$ cat src/rtl/prefetch_queue.sv
// prefetch_queue: fetch stage that issues sequential pmem reads ahead of the
// decoder, buffers up to DEPTH {instruction, PC} pairs and presents the oldest
// one over a valid/ready handshake. Redirect (in_set_pc) and flush (in_flush)
// empty the queue and restart fetching from the new target or the oldest
// unconsumed PC respectively.
module prefetch_queue #(
    parameter int                  PC_WIDTH     = 12,
    parameter int                  PMEM_WIDTH   = 16,
    parameter int                  PC_INCREMENT = 2,
    parameter int                  DEPTH        = 4,
    parameter int                  CNT_WIDTH    = 3,
    parameter logic [PC_WIDTH-1:0] RESET_PC     = '0
) (
    input  logic                  clock,
    input  logic                  reset,
    input  logic                  in_set_pc,
    input  logic [PC_WIDTH-1:0]   in_new_pc,
    input  logic                  in_flush,
    output logic                  out_pmem_req,
    output logic [PC_WIDTH-1:0]   out_pmem_addr,
    input  logic [PMEM_WIDTH-1:0] in_pmem_word,
    output logic                  out_valid,
    input  logic                  in_ready,
    output logic [PMEM_WIDTH-1:0] out_instr,
    output logic [PC_WIDTH-1:0]   out_instr_pc,
    output logic [CNT_WIDTH-1:0]  out_count
);

    localparam int PTR_WIDTH = (DEPTH > 1) ? $clog2(DEPTH) : 1;

    logic [PC_WIDTH-1:0]   fetch_pc;
    logic [PC_WIDTH-1:0]   replay_pc;
    logic [PC_WIDTH-1:0]   inflight_pc;
    logic                  inflight;
    logic [PTR_WIDTH-1:0]  rd_ptr;
    logic [PTR_WIDTH-1:0]  wr_ptr;
    logic [CNT_WIDTH-1:0]  count;
    logic [PMEM_WIDTH-1:0] instr_mem [DEPTH];
    logic [PC_WIDTH-1:0]   pc_mem    [DEPTH];

    logic                  redirect;
    logic                  push;
    logic                  pop;
    logic                  req;
    logic [CNT_WIDTH:0]    credit_used;

    // Issue, handshake and capture decisions; the credit ignores a same-cycle
    // pop so there is no combinational path from in_ready to the request.
    always_comb begin
        redirect    = in_set_pc | in_flush;
        credit_used = {1'b0, count} + {{CNT_WIDTH{1'b0}}, inflight};
        req         = ~reset & ~redirect & (credit_used < (CNT_WIDTH+1)'(DEPTH));
        out_valid   = (count != '0) & ~redirect;
        pop         = out_valid & in_ready;
        push        = inflight & ~redirect;
    end

    assign out_pmem_req  = req;
    assign out_pmem_addr = fetch_pc;
    assign out_instr     = instr_mem[rd_ptr];
    assign out_instr_pc  = pc_mem[rd_ptr];
    assign out_count     = count;

    // Fetch PC, replay PC, in-flight tracking, pointers and occupancy.
    always_ff @(posedge clock or posedge reset) begin
        if (reset) begin
            fetch_pc    <= RESET_PC;
            replay_pc   <= RESET_PC;
            inflight_pc <= '0;
            inflight    <= 1'b0;
            rd_ptr      <= '0;
            wr_ptr      <= '0;
            count       <= '0;
        end else if (redirect) begin
            // Queue and any returning read are discarded.
            rd_ptr   <= '0;
            wr_ptr   <= '0;
            count    <= '0;
            inflight <= 1'b0;
            if (in_set_pc) begin
                fetch_pc  <= in_new_pc;
                replay_pc <= in_new_pc;
            end else begin
                fetch_pc  <= replay_pc;
            end
        end else begin
            inflight <= req;
            if (req) begin
                inflight_pc <= fetch_pc;
                fetch_pc    <= fetch_pc + PC_WIDTH'(PC_INCREMENT);
            end
            if (push) begin
                wr_ptr <= wr_ptr + PTR_WIDTH'(1);
            end
            if (pop) begin
                rd_ptr    <= rd_ptr + PTR_WIDTH'(1);
                replay_pc <= pc_mem[rd_ptr] + PC_WIDTH'(PC_INCREMENT);
            end
            case ({push, pop})
                2'b10:   count <= count + CNT_WIDTH'(1);
                2'b01:   count <= count - CNT_WIDTH'(1);
                default: count <= count;
            endcase
        end
    end

    // Entry storage: returning read data and its PC written at wr_ptr.
    always_ff @(posedge clock or posedge reset) begin
        if (reset) begin
            for (int unsigned i = 0; i < DEPTH; i++) begin
                instr_mem[i] <= '0;
                pc_mem[i]    <= '0;
            end
        end else if (push) begin
            instr_mem[wr_ptr] <= in_pmem_word;
            pc_mem[wr_ptr]    <= inflight_pc;
        end
    end

    // The request credit must make a push into a full queue impossible.
    no_overflow: assert property (@(posedge clock) disable iff (reset)
        !(push && (count == CNT_WIDTH'(DEPTH))));

endmodule

$ cat config.mk
export PLATFORM = asap7
export DESIGN_NAME = prefetch_queue
export DESIGN_NICKNAME = d
export VERILOG_FILES = /design/src/rtl/prefetch_queue.sv
export SDC_FILE = /design/constraint.sdc
export NUM_CORES = 1
export LEC_CHECK = 0
export ABC_AREA = 1
export BUFFER_PORTS_ARGS = -buffer_cell BUFx2_ASAP7_75t_R
export CAP_MARGIN = 20
export CORE_MARGIN = 2
export CORE_UTILIZATION = 60
export CORNER = BC
export CTS_CLUSTER_DIAMETER = 40
export DETAILED_ROUTE_END_ITERATION = 10
export PLACE_DENSITY = 0.82
export SYNTH_ARGS = -nofsm -noshare
export SYNTH_HDL_FRONTEND = slang
export SYNTH_SLANG_ARGS = --single-unit
$ cat constraint.sdc
# times in ps, capacitances in fF
create_clock -name clock -period 350 [get_ports clock]
set_input_delay 17.5 -clock clock [delete_from_list [all_inputs] [get_ports clock]]
set_output_delay 17.5 -clock clock [all_outputs]
set_load 0.5 [all_outputs]
; ---- Yosys cells after proc, flatten, opt, wreduce, memory -nomap -nowiden
; Index checks and enable logic that the tools add are counted.
[totals]
ram_bits = 0
n_memories = 0
out_inout_bits = 45
latch_bits = 0
rom_bits = 0
reg_bits = 156
[op_classes]
div = 0
eq_ne = 2
n_shift = 0
add_sub_neg = 7
n_bitwise = 10
reduce_logical = 7
n_mux = 24
magnitude_cmp = 4
multipliers = 0
[ops]
columns = operator, count
row1 = two-way mux 12 bit, 8
row2 = bitwise mux 64 bit, 1
row3 = bitwise mux 48 bit, 1
row4 = two-way mux 16 bit, 3
row5 = binary-select mux 16 bit (select 2 bit), 1
row6 = demux 16 bit (select 2 bit), 1
row7 = "adder 12 x 2 -> 12 bit, second input constant", 2
row8 = binary-select mux 12 bit (select 2 bit), 1
row9 = demux 12 bit (select 2 bit), 1
row10 = two-way mux 2 bit, 4
row11 = ">= comparator 3 bit, second input constant", 2
row12 = NOT 2 -> 3 bit, 2
row13 = one-hot mux 3 bit (2 select lines), 1
row14 = nonzero test 2 bit, 3
row15 = nonzero test 3 bit, 2
row16 = bitwise AND 1 bit, 5
row17 = "adder 2 x 1 -> 2 bit, second input constant", 2
row18 = adder 3 x 1 -> 4 bit, 1
row19 = "less-than comparator 4 x 3 -> 1 bit, second input constant", 1
row20 = "adder 3 x 1 -> 3 bit, second input constant", 1
row21 = "less-than comparator 3 x 1 -> 1 bit, second input constant", 1
row22 = two-way mux 3 bit, 1
row23 = "subtractor 3 x 1 -> 3 bit, second input constant", 1
row24 = "== test 2 x 1 -> 1 bit, second input constant", 1
row25 = 6 further kinds, 7

; ---- Depth between registers and ports, before layout
; Gate-level depths: netlist of the first run.
[logic_depth]
depth_word = 7
depth_mapped = 13

; ---- Least setup slack after synthesis of the first run
; Ideal clock, no wire load.
[synth_path]
path_type = register to register
from = reg rd_ptr[1]
to = reg replay_pc[10]
t_arrival_ps = 200.7
slack_ps = 134.4
period_less_slack_ps = 215.6
setup_ps = 14.9
path_buffers = 1
stages_incl_launch_ff = 12
cell_sequence = DFFASRHQNx1 > INVx2 > BUFx6f > OAI21x1 > NOR2x2 > NOR2x2 > NAND2x2 > NOR2x2 > NAND2x2 > OA21x2 > NAND2x1 > AOI21x1
[synth_between]
elab_chain_cells = 7
[synth_lines]
columns = item, line
row1 = "start, declared", 35  ; logic [PTR_WIDTH-1:0] rd_ptr;
row2 = "start signal, assigned", 96  ; rd_ptr <= rd_ptr + PTR_WIDTH'(1);
row3 = NOT 2 -> 3 bit, n/a
row4 = binary-select mux 12 bit (select 2 bit), n/a
row5 = two-way mux 12 bit (2 in a row), n/a
row6 = named net out_instr_pc[2], 25  ; output logic [PC_WIDTH-1:0] out_instr_pc,
row7 = adder 12 x 2 -> 12 bit, 97  ; replay_pc <= pc_mem[rd_ptr] + PC_WIDTH'(PC_INCREMENT);
row8 = two-way mux 12 bit, 95  ; if (pop) begin
row9 = two-way mux 12 bit, 74  ; end else if (redirect) begin
row10 = "end signal, assigned", 82  ; replay_pc <= in_new_pc;
row11 = "end signal, assigned", 97
row12 = "end, declared", 32  ; logic [PC_WIDTH-1:0] replay_pc;
; The timed path passes the listed nets, and every way through them passes these cells. The select of a mux whose other input is x is not followed.
; A chain may end at the register's enable or synchronous reset.

; ---- Worst setup path in the final report of the first run
[layout_path]
from = reg rd_ptr[0]
to = out out_instr_pc[5]
[layout_between]
elab_chain_cells = 4
[layout_lines]
columns = item, line
row1 = NOT 2 -> 3 bit (implied by the code), 61  ; assign out_instr_pc = pc_mem[rd_ptr];
row2 = binary-select mux 12 bit (select 2 bit), 61
row3 = two-way mux 12 bit (implied by the code) (2 in a row), 61
row4 = "end, declared", 25
; Every way passes these cells. The select of a mux whose other input is x is not followed.

==> results of run 1 <==
-- power by group through the flow --
stage,clock network (mW),logic (mW),registers [mW]
after detailed placement,0,0.418,0.736
final,0.648,0.445,0.723
after global routing,0.671,0.468,0.728
after floorplan,0,0.351,0.726
after global placement,0,0.414,0.736
after CTS,0.650,0.443,0.724
-- final timing paths --
kind,from,endpoint,slack (ps),depth (start not counted)
setup reg to reg,rd_ptr[0]$_DFFE_PP0P_,replay_pc[10]$_DFFE_PP0P_,62,10
min in group asynchronous,reset,inflight_pc[1]$_DFFE_PP0P_,13,6
setup / recovery,rd_ptr[0]$_DFFE_PP0P_,out_instr_pc[5],62,5
hold reg to reg,replay_pc[2]$_DFFE_PP0P_,replay_pc[2]$_DFFE_PP0P_,39,1
hold / removal,in_new_pc[2],out_pmem_addr[2]$_DFFE_PP0P_,2,6
max in group asynchronous,reset,replay_pc[9]$_DFFE_PP0P_,216,8
-- registers in the layout, summed over array words and instances (netlist names) --
name and flops:
inflight 1, inflight_pc 12, instr_mem 64, out_count 3, out_pmem_addr 12, pc_mem 48
rd_ptr 2, replay_pc 12, wr_ptr 2
-- worst register-to-register path, stage by stage (launching register included) --
cell	delay [ps]
DFFASRHQNx1	59
BUFx3	61
OAI21x1	23
NOR2x1	16
NOR2x2	14
NAND2x2	17
NOR2x2	21
NAND2x2	22
OA21x2	20
NAND2x1	7
AOI21x1	8
-- layout make-up --
cell class | instances | area (µm²)
Fill cell | 1012 | 54.2
Tap cell | 106 | 3.09
Tie cell | 156 | 6.82
Multi-Input combinational cell | 596 | 58.2
Inverter | 79 | 3.65
Clock inverter | 15 | 4.07
Sequential cell | 156 | 59.1
Clock buffer | 17 | 3.37
Timing Repair Buffer | 181 | 13.8
-- cell families after synthesis --
family                 count (synthesis)  share of synthesized area
flip-flops                           156                      0.469
AND/OR/NAND/NOR                      282                      0.214
AO/OA/AOI/OAI                        309                      0.241
buffers and inverters                137                     0.0697
XOR/XNOR                               5                    0.00647
other                                  1                   0.000347
-- cell usage in the layout, fill, tap and decap left out, drive strengths merged --
cell       count
XNOR2          1
AND4           1
AO22           2
AND3           5
INV           83
OAI22          6
NOR3           1
OR4            4
OAI21         30
NAND2         91
CKINVDC       11
TIEHI        156
AO21         175
OR2            2
DFFASRHQN    156
NOR2         145
XOR2           4
OA22           3
AND2          31
OA211          9
BUF          198
AOI21         23
NAND3          2
OA21          60
AO32           1
-- stage by stage --
stage          hold WS, ps  setup WS [ps]   util
2_1_floorplan         20.4           39.9      -
3_3_place_gp          36.3           75.3  0.668
3_5_place_dp          36.6           70.1  0.668
4_1_cts              0.356           65.5  0.734
5_1_grt              0.230           51.7  0.737
6_report              1.73           61.9  0.737
-- per-layer routing --
metal  wire (µm)  GRT usage  vias up  share of wire
M2           853      0.196     5022           0.33
M4           248     0.0246       79          0.097
M7             0          0        -              0
M1             -          -     3328              -
M6             0          0        0              0
M5            81     0.0233        0          0.032
M3          1370      0.199      557           0.54
==> results.py, run 1 <==
metrics = {
    "outcome": {
        "outcome": "finished, final reports clean",
    },
    "power_and_ir_drop": {
        "netSwitchingPower_mw": 0.628,
        "netSwitchingFraction": 0.345,
        "leakage_nw": 77.2,
        "total_power_mw": 1.82,
        "powerDensity_nw_per_um2": 11900,
        "max-vdd-ir-drop_uv": 5200,
        "clockPowerShare": 0.357,
        "p_int_mw": 1.19,
        "p_comb_frac": 0.245,
        "seq_power_share": 0.398,
    },
    "setup_path": {
        "path_cells": "BUFx3 -> OAI21x1 -> NOR2x2 -> NOR2x2 -> BUFx2",
        "cpMostUsedCell": "NOR2x2",
        "slowest_delay_ps": 60,
        "arrival_ps": 271,
        "critical_path.top_delay_family": "buffers and inverters",
        "worstSetupPathType": "flip-flop to output pin",
        "cp-start-kind": "flip-flop",
        "worstPathMaxFanout": 50,
        "critPathRequiredTime_ps": 333,
        "slowest_stage": "DFFASRHQNx1",
        "critPathBufInv": 2,
        "end_kind": "output pin",
    },
    "synthesis": {
        "syn_avg_cell_area_um2": 0.142,
        "yosysTopAreaCell": "DFFASRHQNx1",
        "synth-async-reset-ratio": 1.00,
        "ys_types": 34,
        "synth_top_area_share": 0.469,
        "syn_inst": 890,
        "synth_area_leaders": "DFFASRHQNx1 (47%), AO21x1 (12%), NOR2x1 (8.3%), NAND2x1 (5.7%), OA21x2 (4.9%)",
        "ys_warn_count": 1,
        "syn_area_um2": 126,
        "synth.most_common_cell": "AO21x1",
        "synth_common_cells": "AO21x1 (175), DFFASRHQNx1 (156), NOR2x1 (120)",
        "synth-main-ff-cell": "DFFASRHQNx1",
        "ys_ff_latch": 156,
        "seq_area_frac_synth": 0.469,
    },
    "global_routing": {
        "grt_max_degree": 72,
        "grt_pass1_wl_mm": 4.15,
        "grt_usage": 0.0915,
        "grt.overflow.total": 0,
        "grt_pass1_vias": 8442,
    },
    "routing": {
        "ant_nets": 0,
        "wire_per_inst_um": 1.96,
        "dr.pass1.iters": 4,
        "vias": 8986,
        "drc": 0,
        "drt_wl_total_mm": 2.56,
        "drt_iter0_drc": 152,
        "vias_per_cell": 6.88,
    },
    "placement": {
        "dp_cells": 1183,
        "hpwl_mm": 1.64,
        "post_dp_cell_area_um2": 138,
        "gp_congestion": 0.550,
        "port_buffers": 77,
    },
    "clock_tree": {
        "tritoncts": "done",
        "cts_resized": 0,
        "clockBufferDepth": 2,
        "clkTransAtPathRegs_ps": 16,
        "insertion_delay_ps": 64,
        "h-tree-depth": 4,
        "numCtsBuffers": 17,
        "postCtsSetupRepairBufs": 0,
        "clock-sinks": 156,
        "hold_buffers": 86,
        "clock-root-buffer": "BUFx4",
    },
    "flow_run": {
        "maxCapViolations": 0,
    },
    "floorplan": {
        "die-area_um2": 342,
        "start_util": 0.611,
        "io_pins": 78,
        "dieHeight_um": 18.5,
        "core_um2": 206,
        "die_x_um": 18.5,
        "rows": 53,
    },
    "timing": {
        "finalHoldViolations": 0,
        "max_freq_ghz": 3.47,
        "setup_viol": 0,
        "finalCritPeriodShare": 0.823,
        "slew_headroom": 0.506,
        "period_minus_slack_ps": 288,
        "worst_pin_slew_ps": 158,
        "skew_ps": 5.26,
        "fin_setup_tns_ps": 0,
        "rsz0062_at_grt": "no",
        "slew_viol_final": 0,
    },
    "finish": {
        "instances_no_fill": 1306,
        "drive_gt1_frac": 0.302,
        "design_area_um2": 152,
        "insertedDiodeCount": 0,
        "nets": 1220,
        "syn_to_final_growth_pct": 20.6,
    },
    "hold_path": {
        "hold_path_class": "primary input to flip-flop",
    },
}
Note: power is estimated with default switching activity, not from simulation.
==> run 2: changes to the inputs <==
==> config.mk (replaced) <==
export PLATFORM = asap7
export DESIGN_NAME = prefetch_queue
export DESIGN_NICKNAME = d
export VERILOG_FILES = /design/src/rtl/prefetch_queue.sv
export SDC_FILE = /design/constraint.sdc
export NUM_CORES = 1
export LEC_CHECK = 0
export ABC_AREA = 0
export BUFFER_PORTS_ARGS = -buffer_cell BUFx2_ASAP7_75t_R
export CAP_MARGIN = 20
export CORE_MARGIN = 2
export CORE_UTILIZATION = 55
export CORNER = BC
export CTS_CLUSTER_DIAMETER = 40
export DETAILED_ROUTE_END_ITERATION = 10
export PLACE_DENSITY = 0.79
export SYNTH_ARGS = -nofsm -noshare
export SYNTH_HDL_FRONTEND = slang
export SYNTH_SLANG_ARGS = --single-unit
==> constraint.sdc (replaced) <==
# times in ps, capacitances in fF
create_clock -name clock -period 265 [get_ports clock]
set_input_delay 13.25 -clock clock [delete_from_list [all_inputs] [get_ports clock]]
set_output_delay 13.25 -clock clock [all_outputs]
set_load 0.5 [all_outputs]
==> run 2 against run 1 <==
Non-clock buffer count rose by 26. Synthesized cell count fell by 3.6%. The run now ends with negative setup slack unresolved. Worst hold slack improved by 0.52 ps. Clock power rose by 32%. Critical endpoint is now out_instr[1].
==> results.py, run 2 <==
metrics = {
    "setup_path": {
        "r2r_start": "out_count[0]$_DFFE_PP0P_",
        "worstSetupPathType": "flip-flop to output pin",
        "worstPathMaxFanout": 64,
        "slowest_stage": "DFFASRHQNx1",
        "arrival_ps": 271,
        "path_cells": "BUFx6f -> BUFx12f -> NAND2x2 -> OA211x2 -> AO21x1 -> BUFx2",
        "critPathRequiredTime_ps": 252,
        "cp-start-kind": "flip-flop",
        "slowest_delay_ps": 46,
        "end_kind": "output pin",
        "setup.worst_path.start": "rd_ptr[1]$_DFFE_PP0P_",
    },
    "floorplan": {
        "dieHeight_um": 18.9,
        "die_x_um": 18.9,
        "die-area_um2": 358,
        "rows": 54,
        "io_pins": 78,
        "core_um2": 217,
        "start_util": 0.566,
    },
    "synthesis": {
        "synth-main-ff-cell": "DFFASRHQNx1",
        "ys_warn_count": 1,
        "syn_avg_cell_area_um2": 0.143,
        "yosysTopAreaCell": "DFFASRHQNx1",
        "synth_top_area_share": 0.483,
        "ys_types": 36,
        "syn_area_um2": 122,
        "synth_area_leaders": "DFFASRHQNx1 (48%), OA21x2 (9.7%), NAND2x1 (8.2%), AO21x1 (4.9%), OA211x2 (3.8%)",
        "syn_inst": 858,
        "synth_common_cells": "DFFASRHQNx1 (156), OA21x2 (116), NAND2x1 (115)",
        "ys_ff_latch": 156,
        "synth.most_common_cell": "DFFASRHQNx1",
        "synth-async-reset-ratio": 1.00,
        "seq_area_frac_synth": 0.483,
    },
    "clock_tree": {
        "insertion_delay_ps": 64,
        "clkTransAtPathRegs_ps": 14,
        "clock-root-buffer": "BUFx4",
        "tritoncts": "done",
        "clockBufferDepth": 2,
        "clock-sinks": 156,
        "numCtsBuffers": 17,
        "h-tree-depth": 4,
    },
    "global_routing": {
        "grt.overflow.total": 0,
        "grt_pass1_vias": 8193,
        "grt_max_degree": 65,
        "grt_usage": 0.0884,
        "grt_pass1_wl_mm": 4.18,
    },
    "hold_path": {
        "hold_path_class": "primary input to flip-flop",
        "hp-start": "in_pmem_word[14]",
    },
    "routing": {
        "wirelength_m2_um": 916,
        "routed-wl-m4_um": 276,
        "dr.pass1.iters": 3,
        "ant_nets": 0,
        "vias_per_cell": 6.96,
        "wire_per_inst_um": 2.04,
        "wl_m3_mm": 1.37,
        "vias": 9033,
        "drt_wl_total_mm": 2.64,
        "drc": 0,
        "drt_iter0_drc": 247,
    },
    "placement": {
        "port_buffers": 77,
        "gp_congestion": 0.580,
        "dp_slack_ps": 23.4,
        "hpwl_mm": 1.74,
    },
    "timing": {
        "max_freq_ghz": 3.51,
        "finalCritPeriodShare": 1.07,
        "setup_ws_ps": -19.7,
        "worst_pin_slew_ps": 133,
        "slew_viol_final": 0,
        "finalHoldViolations": 0,
        "skew_ps": 4.82,
        "period_minus_slack_ps": 285,
        "rsz0062_at_grt": "no",
        "slew_headroom": 0.583,
        "setup_viol": 9,
    },
    "finish": {
        "nets": 1210,
        "top_regs": "instr_mem (64), pc_mem (48)",
        "top_register": "instr_mem",
        "insertedDiodeCount": 0,
        "final_common_cell": "BUFx2",
        "drive_gt1_frac": 0.407,
        "final_cell_mix": "BUFx2 (182), DFFASRHQNx1 (156), TIEHIx1 (156)",
        "syn_to_final_growth_pct": 22.1,
        "largest_reg_flops": 64,
    },
    "power_and_ir_drop": {
        "powerDensity_nw_per_um2": 15300,
        "max-vdd-ir-drop_uv": 5280,
        "leakage_nw": 83.2,
        "total_power_mw": 2.29,
    },
    "flow_run": {
        "maxCapViolations": 0,
    },
    "outcome": {
        "outcome": "finished with violations",
        "violations": "negative setup slack",
    },
}
-- run 2: power breakdown --
group | total (mW) | internal [mW] | switching [mW]
combinational | 0.543 | 0.296 | 0.248
sequential | 0.896 | 0.816 | 0.0798
clock | 0.854 | 0.458 | 0.396
total | 2.29 | 1.57 | 0.723
-- run 2: logic make-up (layout without fill, tap and decap cells) --
| kind of cell | after synthesis | after routing | synth area share |
|---|---|---|---|
| xor gates and xnor gates | 11 | 11 | 0.0145 |
| other | 1 | 156 | 0.000357 |
| DFF | 156 | 156 | 0.483 |
| AOI/OAI and AO/OA | 277 | 277 | 0.238 |
| and+or+nand+nor | 263 | 263 | 0.193 |
| buffers and inverters | 150 | 327 | 0.0717 |
-- run 2: worst paths after layout --
kind	slack [ps]	cells after the start	endpoint
worst max-delay path	-20	6	out_instr[1]
worst min-delay path	2	5	instr_mem[30]$_DFFE_PP0P_
worst max register to register	25	5	replay_pc[9]$_DFFE_PP0P_
worst min register to register	40	1	pc_mem[34]$_DFFE_PP0P_
max in group asynchronous	163	6	instr_mem[18]$_DFFE_PP0P_
min in group asynchronous	13	5	out_count[1]$_DFFE_PP0P_
-- run 2: timing repair --
action                     CTS  global route
setup buffers                2             0
hold endpoints to repair   141             4
hold buffers               102             3
gates resized for setup      2             3
setup endpoints to repair   19            15
-- run 2: metrics by stage --
stage | hold WS [ps] | setup TNS (ps) | util | cell area [µm²] | cells
finish | 2.25 | -123 | 0.691 | 150 | 1298
global route | 0.929 | 0 | 0.691 | 150 | 1298
CTS | 0.240 | 0 | 0.689 | 149 | 1295
detailed placement | 28.6 | 0 | 0.626 | 136 | 1159
global placement | 28.2 | 0 | 0.626 | 136 | 1159
floorplan | 15.6 | 0 | - | 129 | 1013
-- run 2: final cells by class --
type / count / area (µm²)
tie: 156 / 6.82
inverter: 88 / 3.89
sequential: 156 / 59.1
fill: 1080 / 67.0
tap: 108 / 3.15
multi-input combinational: 551 / 54.6
clock buffer: 20 / 4.01
clock inverter: 12 / 1.87
timing repair buffer: 207 / 16.0
-- run 2: per-layer routing --
layer	global-route usage	part of all wire
M7	0	0
M6	0	0
M5	0.0238	0.032
M4	0.0229	0.10
M3	0.186	0.52
M2	0.198	0.35
-- run 2: worst max-delay path: cells and delay by family (launching register included) --
| kind | cells | cell delay [ps] |
|---|---|---|
| simple gates | 1 | 23 |
| compound gates | 2 | 36 |
| flops | 1 | 46 |
| buf+inv | 3 | 62 |
==> run 3: changes to the inputs <==
--- a/config.mk
+++ b/config.mk
@@ -8,12 +8,16 @@
 export ABC_AREA = 0
 export BUFFER_PORTS_ARGS = -buffer_cell BUFx2_ASAP7_75t_R
 export CAP_MARGIN = 20
+export CELL_PAD_IN_SITES_DETAIL_PLACEMENT = 1
+export CELL_PAD_IN_SITES_GLOBAL_PLACEMENT = 1
 export CORE_MARGIN = 2
-export CORE_UTILIZATION = 55
+export CORE_UTILIZATION = 44
 export CORNER = BC
 export CTS_CLUSTER_DIAMETER = 40
 export DETAILED_ROUTE_END_ITERATION = 10
-export PLACE_DENSITY = 0.79
+export PLACE_DENSITY_LB_ADDON = 0.1
+export REMOVE_ABC_BUFFERS = 1
+export SETUP_SLACK_MARGIN = 10.0
 export SYNTH_ARGS = -nofsm -noshare
 export SYNTH_HDL_FRONTEND = slang
 export SYNTH_SLANG_ARGS = --single-unit
==> run 3 against run 2 <==
The run now ends clean. Design area grew 1.4%. Final cell count grew 2.8%. Combinational power grew 3%. Utilization shrank 14 points. Critical path type unchanged. Flip-flop and latch count is the same. Maximum frequency grew 13%. Highest routed layer unchanged. Sequential share of layout area shrank 0.53 points. Clock-buffer cell count shrank 2. Via count grew 0.53%. Largest power group unchanged.
==> results.py, run 3 (synthesis results as in run 2) <==
metrics = {
    "outcome": {
        "outcome": "finished, final reports clean",
    },
    "routing": {
        "dr.pass1.iters": 3,
        "drt_wl_total_mm": 2.96,
        "vias": 9081,
        "drt_iter0_drc": 271,
        "wire_per_inst_um": 2.22,
        "vias_per_cell": 6.81,
        "ant_nets": 0,
        "drc": 0,
    },
    "finish": {
        "syn_to_final_growth_pct": 23.8,
        "final_common_cell": "BUFx2",
        "largest_reg_flops": 64,
        "insertedDiodeCount": 0,
        "drive_gt1_frac": 0.420,
        "final_cell_mix": "BUFx2 (189), DFFASRHQNx1 (156), TIEHIx1 (156)",
        "top_regs": "instr_mem (64), pc_mem (48)",
        "top_register": "instr_mem",
        "nets": 1232,
        "fillCellCount": 2002,
    },
    "global_routing": {
        "grt_pass1_vias": 8442,
        "grt.overflow.total": 0,
        "grt_pass1_wl_mm": 4.63,
        "grt_usage": 0.0837,
        "grt_max_degree": 55,
    },
    "power_and_ir_drop": {
        "p_int_mw": 1.54,
        "seq_power_share": 0.395,
        "p_comb_frac": 0.248,
        "netSwitchingPower_mw": 0.726,
        "netSwitchingFraction": 0.321,
        "clockPowerShare": 0.357,
        "leakage_nw": 85.9,
        "powerDensity_nw_per_um2": 14900,
        "max-vdd-ir-drop_uv": 5420,
    },
    "placement": {
        "port_buffers": 77,
        "gp_congestion": 0.549,
        "dp_slack_ps": 32.1,
        "hpwl_mm": 1.94,
    },
    "clock_tree": {
        "tritoncts": "done",
        "numCtsBuffers": 17,
        "insertion_delay_ps": 68,
        "clkTransAtPathRegs_ps": 14,
        "h-tree-depth": 4,
        "clockBufferDepth": 2,
        "clock-root-buffer": "BUFx4",
        "clock-sinks": 156,
    },
    "timing": {
        "slew_viol_final": 0,
        "slew_headroom": 0.580,
        "rsz0062_at_grt": "yes",
        "fin_hold_ws_ps": 2.05,
        "setup_ws_ps": 12.7,
        "skew_ps": 7.18,
        "finalCritPeriodShare": 0.952,
        "period_minus_slack_ps": 252,
        "setup_viol": 0,
        "worst_pin_slew_ps": 134,
        "max_freq_ghz": 3.96,
        "finalHoldViolations": 0,
    },
    "setup_path": {
        "cp-start-kind": "flip-flop",
        "r2r_start": "rd_ptr[1]$_DFFE_PP0P_",
        "worstSetupPathType": "flip-flop to output pin",
        "setup.worst_path.start": "rd_ptr[1]$_DFFE_PP0P_",
        "critPathRequiredTime_ps": 252,
        "worstPathMaxFanout": 12,
        "arrival_ps": 239,
        "end_kind": "output pin",
        "r2r_slack_ps": 16,
    },
    "flow_run": {
        "maxCapViolations": 0,
    },
    "floorplan": {
        "die_x_um": 20.7,
        "io_pins": 78,
        "core_um2": 273,
        "dieHeight_um": 20.7,
        "start_util": 0.449,
        "rows": 61,
        "die-area_um2": 428,
    },
    "hold_path": {
        "hp-start": "in_set_pc",
        "hold_path_class": "primary input to flip-flop",
    },
}
-- run 3: timing repair --
action | CTS | global route
endpoints found under the hold margin | 141 | 2
hold buffers | 110 | 2
setup buffers | 4 | 5
gates resized for setup | 11 | 8
pin swaps | 0 | 1
gates cloned | 2 | 1
setup endpoints to repair | 16 | 24
-- run 3: layout make-up --
| class | count | area [µm²] | area share |
|---|---|---|---|
| Inverter | 88 | 3.91 | 0.0258 |
| Clock inverter | 14 | 1.76 | 0.0116 |
| Tie cell | 156 | 6.82 | 0.0450 |
| Clock buffer | 18 | 3.54 | 0.0234 |
| Tap cell | 122 | 3.56 | 0.0235 |
| Multi-Input combinational cell | 551 | 54.6 | 0.360 |
| Sequential cell | 156 | 59.1 | 0.390 |
| Timing Repair Buffer | 229 | 18.3 | 0.121 |
-- run 3: path summary, 6_finish.rpt --
path	to	cells past startpoint
max	out_instr_pc[10]	6
min	out_pmem_addr[10]$_DFFE_PP0P_	4
max reg2reg	replay_pc[11]$_DFFE_PP0P_	8
min reg2reg	replay_pc[4]$_DFFE_PP0P_	1
max in group asynchronous	instr_mem[36]$_DFFE_PP0P_	6
min in group asynchronous	inflight$_DFF_PP0_	5
-- run 3: stage by stage --
stage          total power, mW  area [µm²]   util  std cells  TNS [ps]
2_1_floorplan             1.29         124      -        951    -12128
3_3_place_gp              1.42         136  0.499       1178         0
3_5_place_dp              1.42         136  0.499       1178         0
4_1_cts                   2.26         151  0.552       1326         0
5_1_grt                   2.33         152  0.555       1334         0
6_report                  2.26         152  0.555       1334         0
-- run 3: routing by layer --
| layer | GRT usage | up-vias | wire length, µm |
|---|---|---|---|
| M7 | 0 | - | 0 |
| M3 | 0.170 | 443 | 1460 |
| M2 | 0.196 | 5229 | 1190 |
| M4 | 0.0270 | 53 | 259 |
| M1 | - | 3356 | - |
| M5 | 0.0159 | 0 | 57 |
| M6 | 0 | 0 | 0 |
-- run 3: power by group through the flow --
stage               registers [mW]  logic (mW)  clock network, mW
floorplan                    0.909       0.381                  0
global placement             0.910       0.510                  0
detailed placement           0.910       0.512                  0
CTS                          0.895       0.552              0.815
global route                 0.899       0.595              0.838
finish                       0.893       0.560              0.808
-- run 3: worst max-delay path: stages (launching register included) --
cell	delay, ps
DFFASRHQNx1	49
BUFx10	23
BUFx12f	18
NAND2x1	7
OA211x2	25
AO21x2	24
BUFx2	16
